## config.mk

```make
export PLATFORM = asap7
export DESIGN_NAME = programmable_address_decoder
export DESIGN_NICKNAME = d
export VERILOG_FILES = /design/src/rtl/programmable_address_decoder_pkg.sv /design/src/rtl/programmable_address_decoder_region_match.sv /design/src/rtl/programmable_address_decoder.sv
export SDC_FILE = /design/constraint.sdc
export NUM_CORES = 2
export LEC_CHECK = 0
export BUFFER_PORTS_ARGS = -buffer_cell BUFx4_ASAP7_75t_R
export CAP_MARGIN = 20
export CORE_ASPECT_RATIO = 0.9
export CORE_MARGIN = 1.2
export CORE_UTILIZATION = 35
export CORNER = BC
export CTS_CLUSTER_DIAMETER = 50
export CTS_CLUSTER_SIZE = 16
export DETAILED_ROUTE_END_ITERATION = 6
export PLACE_DENSITY = 0.62
export REMOVE_ABC_BUFFERS = 1
export SETUP_SLACK_MARGIN = 30.0
export SYNTH_ARGS = -nofsm -noshare
export SYNTH_HDL_FRONTEND = slang
export SYNTH_SLANG_ARGS = --single-unit
```

## constraint.sdc

```tcl
# times in ps, capacitances in fF
create_clock -name Clk -period 2520 [get_ports Clk]
set_input_delay 126 -clock Clk [delete_from_list [all_inputs] [get_ports Clk]]
set_output_delay 126 -clock Clk [all_outputs]
set_load 3 [all_outputs]
```

## src/rtl/programmable_address_decoder_pkg.sv

```systemverilog
// Shared region-table types, reset contents, table offsets and FSM encoding
// for the programmable bus address decoder.
package addr_dec_pkg;

  localparam int WS_MAX      = 16;
  localparam int DEF_ENTRIES = 4;

  localparam logic [3:0] OFS_BASE = 4'h0;
  localparam logic [3:0] OFS_MASK = 4'h4;
  localparam logic [3:0] OFS_CTRL = 4'h8;

  // ws is sized for the widest supported count; only WS_WIDTH bits are ever written.
  typedef struct packed {
    logic [31:0]       base;
    logic [31:0]       mask;
    logic              en;
    logic [WS_MAX-1:0] ws;
  } region_t;

  typedef enum logic [2:0] {
    ST_IDLE,
    ST_DECODE,
    ST_WAIT,
    ST_ACK,
    ST_BERR
  } state_t;

  localparam region_t DEFAULT_TABLE [DEF_ENTRIES] = '{
    '{base: 32'h0000_0000, mask: 32'hFFFF_8000, en: 1'b1, ws: 16'd0},
    '{base: 32'h0040_0000, mask: 32'hFFFF_0000, en: 1'b1, ws: 16'd1},
    '{base: 32'h0800_0000, mask: 32'hFC00_0000, en: 1'b1, ws: 16'd2},
    '{base: 32'hF000_0000, mask: 32'hFFFC_0000, en: 1'b1, ws: 16'd0}
  };

  function automatic region_t default_entry(input int idx);
    region_t r;
    case (idx)
      0:       r = DEFAULT_TABLE[0];
      1:       r = DEFAULT_TABLE[1];
      2:       r = DEFAULT_TABLE[2];
      3:       r = DEFAULT_TABLE[3];
      default: r = '0;
    endcase
    return r;
  endfunction

endpackage

```

## src/rtl/programmable_address_decoder_region_match.sv

```systemverilog
// Combinational priority match of an address against the region table;
// lowest enabled matching index wins.
module region_match
  import addr_dec_pkg::*;
#(
  parameter int NUM_REGIONS = 8,
  parameter int IDX_W       = 3
) (
  input  region_t           i_table [NUM_REGIONS],
  input  logic [31:0]       i_addr,
  output logic              o_hit,
  output logic [IDX_W-1:0]  o_idx,
  output logic [WS_MAX-1:0] o_ws
);

  always_comb begin
    o_hit = 1'b0;
    o_idx = '0;
    o_ws  = '0;
    // Scan high to low so the lowest matching index is the last one written.
    for (int i = NUM_REGIONS - 1; i >= 0; i--) begin
      if (i_table[i].en &&
          ((i_addr & i_table[i].mask) == (i_table[i].base & i_table[i].mask))) begin
        o_hit = 1'b1;
        o_idx = IDX_W'(i);
        o_ws  = i_table[i].ws;
      end
    end
  end

endmodule

```

## src/rtl/programmable_address_decoder.sv

```systemverilog
// Table-driven 68k bus decoder: registered selects, Dtack_L ws+2 edges after AS_L,
// bus error after a timeout; the CPU holds AS_L low until acknowledged.
module programmable_address_decoder
  import addr_dec_pkg::*;
#(
  parameter int          NUM_REGIONS    = 8,
  parameter int          WS_WIDTH       = 4,
  parameter int          TIMEOUT_CYCLES = 64,
  parameter logic [31:0] CFG_BASE       = 32'hFF02_0000
) (
  input  logic                   Clk,
  input  logic                   Reset_H,
  input  logic [31:0]            Address,
  input  logic                   AS_L,
  input  logic                   RW,
  input  logic [31:0]            DataIn,
  output logic [NUM_REGIONS-1:0] Select_H,
  output logic                   CfgSelect_H,
  output logic [31:0]            CfgDataOut,
  output logic                   Dtack_L,
  output logic                   BusError_L
);

  localparam int IDX_W = (NUM_REGIONS > 1) ? $clog2(NUM_REGIONS) : 1;
  localparam int TO_W  = $clog2(TIMEOUT_CYCLES);
  localparam int CNT_W = (WS_WIDTH > TO_W) ? WS_WIDTH : TO_W;

  localparam logic [CNT_W-1:0] CNT_TIMEOUT = CNT_W'(TIMEOUT_CYCLES - 1);
  localparam logic [CNT_W-1:0] CNT_ONE     = CNT_W'(1);

  region_t                r_table [NUM_REGIONS];
  state_t                 r_state, w_state_nxt;
  logic [31:0]            r_addr, r_wdat;
  logic                   r_rw;
  logic [CNT_W-1:0]       r_cnt, w_cnt_nxt;
  logic [NUM_REGIONS-1:0] r_sel, w_sel_nxt;
  logic                   r_cfgsel, w_cfgsel_nxt;
  logic [31:0]            r_cfgdat, w_cfgdat_nxt;
  logic                   r_dtack_l, w_dtack_nxt;
  logic                   r_berr_l, w_berr_nxt;
  logic                   w_latch, w_cfg_wr, w_release;
  logic                   w_cfg_hit;
  logic [3:0]             w_cfg_fld;
  logic [31:0]            w_cfg_rdat;
  logic                   w_hit;
  logic [IDX_W-1:0]       w_idx;
  logic [WS_MAX-1:0]      w_ws;

  region_match #(
    .NUM_REGIONS (NUM_REGIONS),
    .IDX_W       (IDX_W)
  ) u_match (
    .i_table (r_table),
    .i_addr  (r_addr),
    .o_hit   (w_hit),
    .o_idx   (w_idx),
    .o_ws    (w_ws)
  );

  assign w_cfg_hit = (r_addr[31:8] == CFG_BASE[31:8]);
  assign w_cfg_fld = {r_addr[3:2], 2'b00};

  always_comb begin
    w_cfg_rdat = '0;
    for (int i = 0; i < NUM_REGIONS; i++) begin
      if (r_addr[7:4] == 4'(i)) begin
        case (w_cfg_fld)
          OFS_BASE: w_cfg_rdat = r_table[i].base;
          OFS_MASK: w_cfg_rdat = r_table[i].mask;
          OFS_CTRL: w_cfg_rdat = {r_table[i].en, {(31 - WS_MAX){1'b0}}, r_table[i].ws};
          default:  w_cfg_rdat = '0;
        endcase
      end
    end
  end

  // The table only changes on the DECODE edge, after this cycle's region lookup.
  always_ff @(posedge Clk or posedge Reset_H) begin
    if (Reset_H) begin
      for (int i = 0; i < NUM_REGIONS; i++) begin
        r_table[i] <= default_entry(i);
      end
    end else if (w_cfg_wr) begin
      for (int i = 0; i < NUM_REGIONS; i++) begin
        if (r_addr[7:4] == 4'(i)) begin
          case (w_cfg_fld)
            OFS_BASE: r_table[i].base <= r_wdat;
            OFS_MASK: r_table[i].mask <= r_wdat;
            OFS_CTRL: begin
              r_table[i].en <= r_wdat[31];
              r_table[i].ws <= WS_MAX'(r_wdat[WS_WIDTH-1:0]);
            end
            default: ;
          endcase
        end
      end
    end
  end

  always_ff @(posedge Clk or posedge Reset_H) begin
    if (Reset_H) begin
      r_state   <= ST_IDLE;
      r_cnt     <= '0;
      r_sel     <= '0;
      r_cfgsel  <= 1'b0;
      r_cfgdat  <= '0;
      r_dtack_l <= 1'b1;
      r_berr_l  <= 1'b1;
      r_addr    <= '0;
      r_rw      <= 1'b1;
      r_wdat    <= '0;
    end else begin
      r_state   <= w_state_nxt;
      r_cnt     <= w_cnt_nxt;
      r_sel     <= w_sel_nxt;
      r_cfgsel  <= w_cfgsel_nxt;
      r_cfgdat  <= w_cfgdat_nxt;
      r_dtack_l <= w_dtack_nxt;
      r_berr_l  <= w_berr_nxt;
      if (w_latch) begin
        r_addr <= Address;
        r_rw   <= RW;
        r_wdat <= DataIn;
      end
    end
  end

  always_comb begin
    w_state_nxt  = r_state;
    w_cnt_nxt    = r_cnt;
    w_sel_nxt    = r_sel;
    w_cfgsel_nxt = r_cfgsel;
    w_cfgdat_nxt = r_cfgdat;
    w_dtack_nxt  = r_dtack_l;
    w_berr_nxt   = r_berr_l;
    w_latch      = 1'b0;
    w_cfg_wr     = 1'b0;
    w_release    = 1'b0;

    case (r_state)
      ST_IDLE: begin
        if (!AS_L) begin
          w_latch     = 1'b1;
          w_state_nxt = ST_DECODE;
        end
      end
      ST_DECODE: begin
        if (AS_L) begin
          w_release = 1'b1;
        end else if (w_cfg_hit) begin
          w_cfgsel_nxt = 1'b1;
          if (r_rw) begin
            w_cfgdat_nxt = w_cfg_rdat;
          end else begin
            w_cfg_wr = 1'b1;
          end
          w_state_nxt = ST_ACK;
        end else if (w_hit) begin
          w_sel_nxt   = NUM_REGIONS'(1) << w_idx;
          w_cnt_nxt   = CNT_W'(w_ws);
          w_state_nxt = (w_ws != '0) ? ST_WAIT : ST_ACK;
        end else begin
          w_cnt_nxt   = CNT_TIMEOUT;
          w_state_nxt = ST_BERR;
        end
      end
      ST_WAIT: begin
        if (AS_L) begin
          w_release = 1'b1;
        end else if (r_cnt == CNT_ONE) begin
          w_state_nxt = ST_ACK;
        end else begin
          w_cnt_nxt = r_cnt - CNT_ONE;
        end
      end
      ST_ACK: begin
        if (AS_L) begin
          w_release = 1'b1;
        end else begin
          w_dtack_nxt = 1'b0;
        end
      end
      ST_BERR: begin
        if (AS_L) begin
          w_release = 1'b1;
        end else if (r_cnt == '0) begin
          w_berr_nxt = 1'b0;
        end else begin
          w_cnt_nxt = r_cnt - CNT_ONE;
        end
      end
      default: w_release = 1'b1;
    endcase

    if (w_release) begin
      w_state_nxt  = ST_IDLE;
      w_cnt_nxt    = '0;
      w_sel_nxt    = '0;
      w_cfgsel_nxt = 1'b0;
      w_cfgdat_nxt = '0;
      w_dtack_nxt  = 1'b1;
      w_berr_nxt   = 1'b1;
    end
  end

  assign Select_H    = r_sel;
  assign CfgSelect_H = r_cfgsel;
  assign CfgDataOut  = r_cfgdat;
  assign Dtack_L     = r_dtack_l;
  assign BusError_L  = r_berr_l;

endmodule

```

Yosys cells after proc, flatten, opt, wreduce, memory -nomap -nowiden:

Index checks and enable logic that the tools add are counted.

* register bits: 669
* output and inout port bits: 43
* word-level logic and storage cells: 234

* add/subtract/negate cells: 1
* eq/ne operators: 33
* shifts and indexed selects: 1
* muxes and demuxes: 87
* bitwise gates (word level): 16
* reduce and logical (&&, ||, !) cells: 54

Operators by type and width (count)
* $pmux 32 s3: 8
* $and 32x32->32: 16
* $mux 32: 13
* $eq 32x32->1: 8
* $reduce_and 3->1: 26
* $mux 6: 8
* $mux 3: 15
* $mux 8: 5
* $mux 4: 8
* $mux 1: 27
* $eq 24x24->1 const B: 1
* $ne 3x3->1 const B: 8
* $pmux 6 s3: 1
* $eq 4x3->1 const B: 4
* $reduce_bool 16->1: 1
* $reduce_bool 2->1: 7
* $pmux 3 s3: 1
* $eq 4x2->1 const B: 2
* $logic_and 1x1->1: 8
* $logic_not 4->1: 2
* $reduce_and 4->1: 2
* $reduce_bool 4->1: 2
* $shl 1x3->8 const A: 1
* $reduce_and 7->1: 1
* 16 further kinds: 17

Longest topological paths before layout:

* depth after elaboration: 18
* depth in mapped cells: 12
* mapped depth without buffers: 9

Modules after synthesis:

From an unflattened synthesis, not the netlist that was laid out.

* cells, all modules: 4442
* area total of the unflattened synthesis: 608.248 um^2

By module, submodules not included
* programmable_address_decoder: times used 1, cells an instance 3773, area an instance 521.293 um^2, sequential area each 253.605 um^2
* region_match: times used 1, cells an instance 669, area an instance 86.955 um^2, sequential area each 0.000 um^2

Least setup slack after synthesis:

Ideal clock, no wire load.

* kind: input to register
* start: in AS_L
* end: reg r_table[377] in the netlist's numbering
* setup time: 15.1 ps
* arrival: 296.4 ps
* path slack: 2208.5 ps
* stages on the path: 9
* path buffers: 3
* path through: INVx1 -> AND4x1 -> AND2x4 -> AND4x1 -> BUFx6f -> BUFx12f -> NAND2x2 -> BUFx6f -> AOI21x1

* cells in the longest elaborated chain, start to end: 3

Ends and longest elaborated chain
* start: declaration: line programmable_address_decoder.sv:14 `input logic AS_L,`
* $mux 1: line programmable_address_decoder.sv:148 `if (AS_L) begin`
* $mux 1: line programmable_address_decoder.sv:140 `case (r_state)`
* $reduce_and 3->1 (no line)
* end signal: indexed assignment: line programmable_address_decoder.sv:81 `r_table[i] <= default_entry(i);`
* end: declaration: line programmable_address_decoder.sv:31 `region_t r_table [NUM_REGIONS];`

Every way passes these cells.
A chain may end at the register's enable or synchronous reset.

Worst setup path in the final report:

* start: reg r_addr[2]
* end: reg r_table[260] in the netlist's numbering

* cells in the longest elaborated chain, start to end: 2

Ends and longest elaborated chain
* start: declaration: line programmable_address_decoder.sv:33 `logic [31:0] r_addr, r_wdat;`
* start signal: assignment: line programmable_address_decoder.sv:121 `r_addr <= Address;`
* $eq 2x1->1: line programmable_address_decoder.sv:86 `case (w_cfg_fld)`
* $reduce_and 3->1 (no line)

Every way passes these cells.

==> results.toml <==
[detailed_routing]
wl_per_cell_um = 4.201
drt_first_iter_violations = 1200
drc = 0
drt_wl_total_um = 19240
vias_per_cell = 9.468
final_antenna_net_count = 0
vias = 43370
drt-pass1-iter-count = 4

[power_and_ir_drop]
combPwrFrac_pct = 29.3
p_seq_share_pct = 36.2
pwr_density_cell_nw_per_um2 = 1842
p_leak_uw = 0.3773
power.total_uw = 1145
p_int_uw = 752.3
ir_drop_mv = 0.9046
clock_power_share_pct = 34.5
p_sw_share_pct = 34.26
power.switching_uw = 392.2

[synth]
synth_area_um2 = 574.4
yosys-top-cells-area = "DFFASRHQNx1 (44%), AOI21x1 (9.9%), AND3x1 (7.6%)"
yosysTopAreaCell = "DFFASRHQNx1"
synth_top_area_share_pct = 44.15
synth_cell_types = 44
synth_flop_cell = "DFFASRHQNx1"
synthArstFlopShare_pct = 100.0
synth-warning-count = 1
ys_seq_area_share_pct = 44.15
syn_area_per_cell_um2 = 0.1538
synth_common_cells = "DFFASRHQNx1 (669), AND3x1 (498), AOI21x1 (490)"
syn_inst = 3734
synth_seq_cells = 669
synth.most_common_cell = "DFFASRHQNx1"

[placement]
io_buffers = 110
place.gp.congestion = 0.6107
dp_hpwl_um = 12330

[sta]
worst_pin_slew_ps = 324.7
finalSetupViolCount = 0
max_slew_margin_pct = -1.456
hold_violations = 0
rsz0062_at_grt = "no"
finalSetupTns_ps = 0
finalCritPeriodShare_pct = 27.16
fmax_ghz = 1.461
finClkSkew_ps = 8.920
period_minus_slack_ps = 684.5
maxSlewViolCount = 10

[clock_network]
cts_max_level = 2
clk_path_buf_depth = 3
post_cts.repair.setup_buffers = 0
cts-root-buf = "BUFx16f"
numClockSinks = 669
insertion_delay_ps = 74
ctsHoldBuffers = 0
cts_tree = "built"
cts_inserted_buffers = 47
clkTransAtPathRegs_ps = 13
cts_resized = 0

[critical_path]
crit_path_start = "r_addr[2]"
worstRegToRegCells = 8
crit_fanout = 95
crit_type = "reg2reg"
endpoint = "r_table[260]"
reg2reg_to = "r_table[260]"
cp-start-kind = "register"
worst_setup_path_end_kind = "register"
reg2reg_slack_ps = 1836
rr_startpoint = "r_addr[2]"
crit_required_ps = 2575
arrival_ps = 739

[cells_and_area]
layout.nets = 4296
drive_gt1_share_pct = 20.25
multi_input_area_um2 = 283.4
fillers = 7499
synthToLayoutAreaGrowth_pct = 8.209
seqCellArea_um2 = 253.6
diodes = 0

[status]
outcome = "finished, violations left"
violations = "max-slew violations"

[grt]
grt_pass1_vias = 34670
grt-ovfl-total = 0
grt_max_degree = 115
grt_pass1_wl_um = 26290
grt_use_total_pct = 12.02

[floorplan]
io_pins = 111
start_util_pct = 35.37
dieHeight_um = 40.83
die_area_um2 = 1842
core-area_um2 = 1624
dieWidth_um = 45.10
rows = 141

[min_path]
hold_class = "reg2reg"

[job]
cap_violations = 0
## layout make-up
class | count | share of cell area [%]
Clock buffer | 48 | 3.251
Clock inverter | 1 | 0.02346
Multi-Input combinational cell | 2500 | 45.60
Timing Repair Buffer | 157 | 2.655
Tap cell | 353 | 1.656
Inverter | 184 | 1.304
Sequential cell | 669 | 40.80
Tie cell | 669 | 4.708
## metal layers
metal,routed length (µm),GRT usage [%],vias up,share of wire (%)
M5,492,2.062,4,2.6
M6,0,0,0,0
M2,6671,28.64,25380,35
M7,0,0,-,0
M1,-,-,13570,-
M4,3132,5.523,317,16
M3,8946,22.98,4100,46
## critical path: stages, from the launching register on
cell and delay, ps:
DFFASRHQNx1 60, INVx3 37, BUFx6f 38, AND2x2 67, AND3x4 63, BUFx6f 51
NAND2x2 74, BUFx3 51, OA21x2 28
## cells in the final DEF, fill, tap and decap left out, types with 43 or more instances in the layout
cell type and instances:
DFFASRHQNx1 669, AOI21x1 490, OA22x2 46, INVx1 182, AO21x1 89, OA211x2 79, OAI22x1 217, AO32x1 54
AO22x1 43, AND3x1 492, XNOR2x2 227, OA21x2 152, TIEHIx1 669, NAND2x1 267, BUFx4 110, OR4x1 61
## worst min-delay path by stage
stage                       startpoint            to  slack (ps)  cells past startpoint
final                     r_table[114]  r_table[114]          40                      1
after global routing      r_table[354]  r_table[354]          41                      1
after CTS                 r_table[360]  r_table[360]          40                      1
after detailed placement  r_table[263]  r_table[263]          39                      1
after global placement    r_table[350]  r_table[350]          39                      1
after floorplan           r_table[104]  r_table[104]          38                      1
## sequential cells by signal (all words and copies together), names as in the netlist
signal	flops
BusError_L	1
CfgDataOut	32
CfgSelect_H	1
Dtack_L	1
Select_H	8
r_addr	32
r_cnt	6
r_rw	1
r_state	3
r_table	552
r_wdat	32
## power groups by stage
| stage | combinational [µW] | sequential [µW] | clock [µW] |
|---|---|---|---|
| final | 336 | 414 | 395 |
| after global routing | 342 | 415 | 406 |
| after CTS | 327 | 412 | 393 |
| after detailed placement | 326 | 420 | 0 |
| after global placement | 326 | 419 | 0 |
| after floorplan | 318 | 440 | 0 |
## metrics by stage
stage               area, µm²  hold slack (ps)  util, %  setup WS, ps  std cells
floorplan               573.8            38.11        -         596.7       4022
global placement        600.9            39.19    37.00          1930       4531
detailed placement      600.9            39.41    37.00          1918       4531
CTS                     621.2            39.87    38.25          1917       4580
global route            621.6            40.93    38.27          1850       4581
finish                  621.6            39.70    38.27          1836       4581
## cell families (layout without fill, tap and decap cells)
kind of cell / after synthesis / after routing / share of synthesized area, %
AO/OA/AOI/OAI: 1248 / 1248 / 26.37
XOR/XNOR: 262 / 262 / 7.315
adder cells (fa/ha/maj): 2 / 2 / 0.04569
buffers and inverters: 564 / 390 / 6.599
flip-flops: 669 / 669 / 44.15
other: 1 / 669 / 0.007615
AND/OR/NAND/NOR: 988 / 988 / 15.51
No activity file was read; power rests on OpenSTA's default activity.
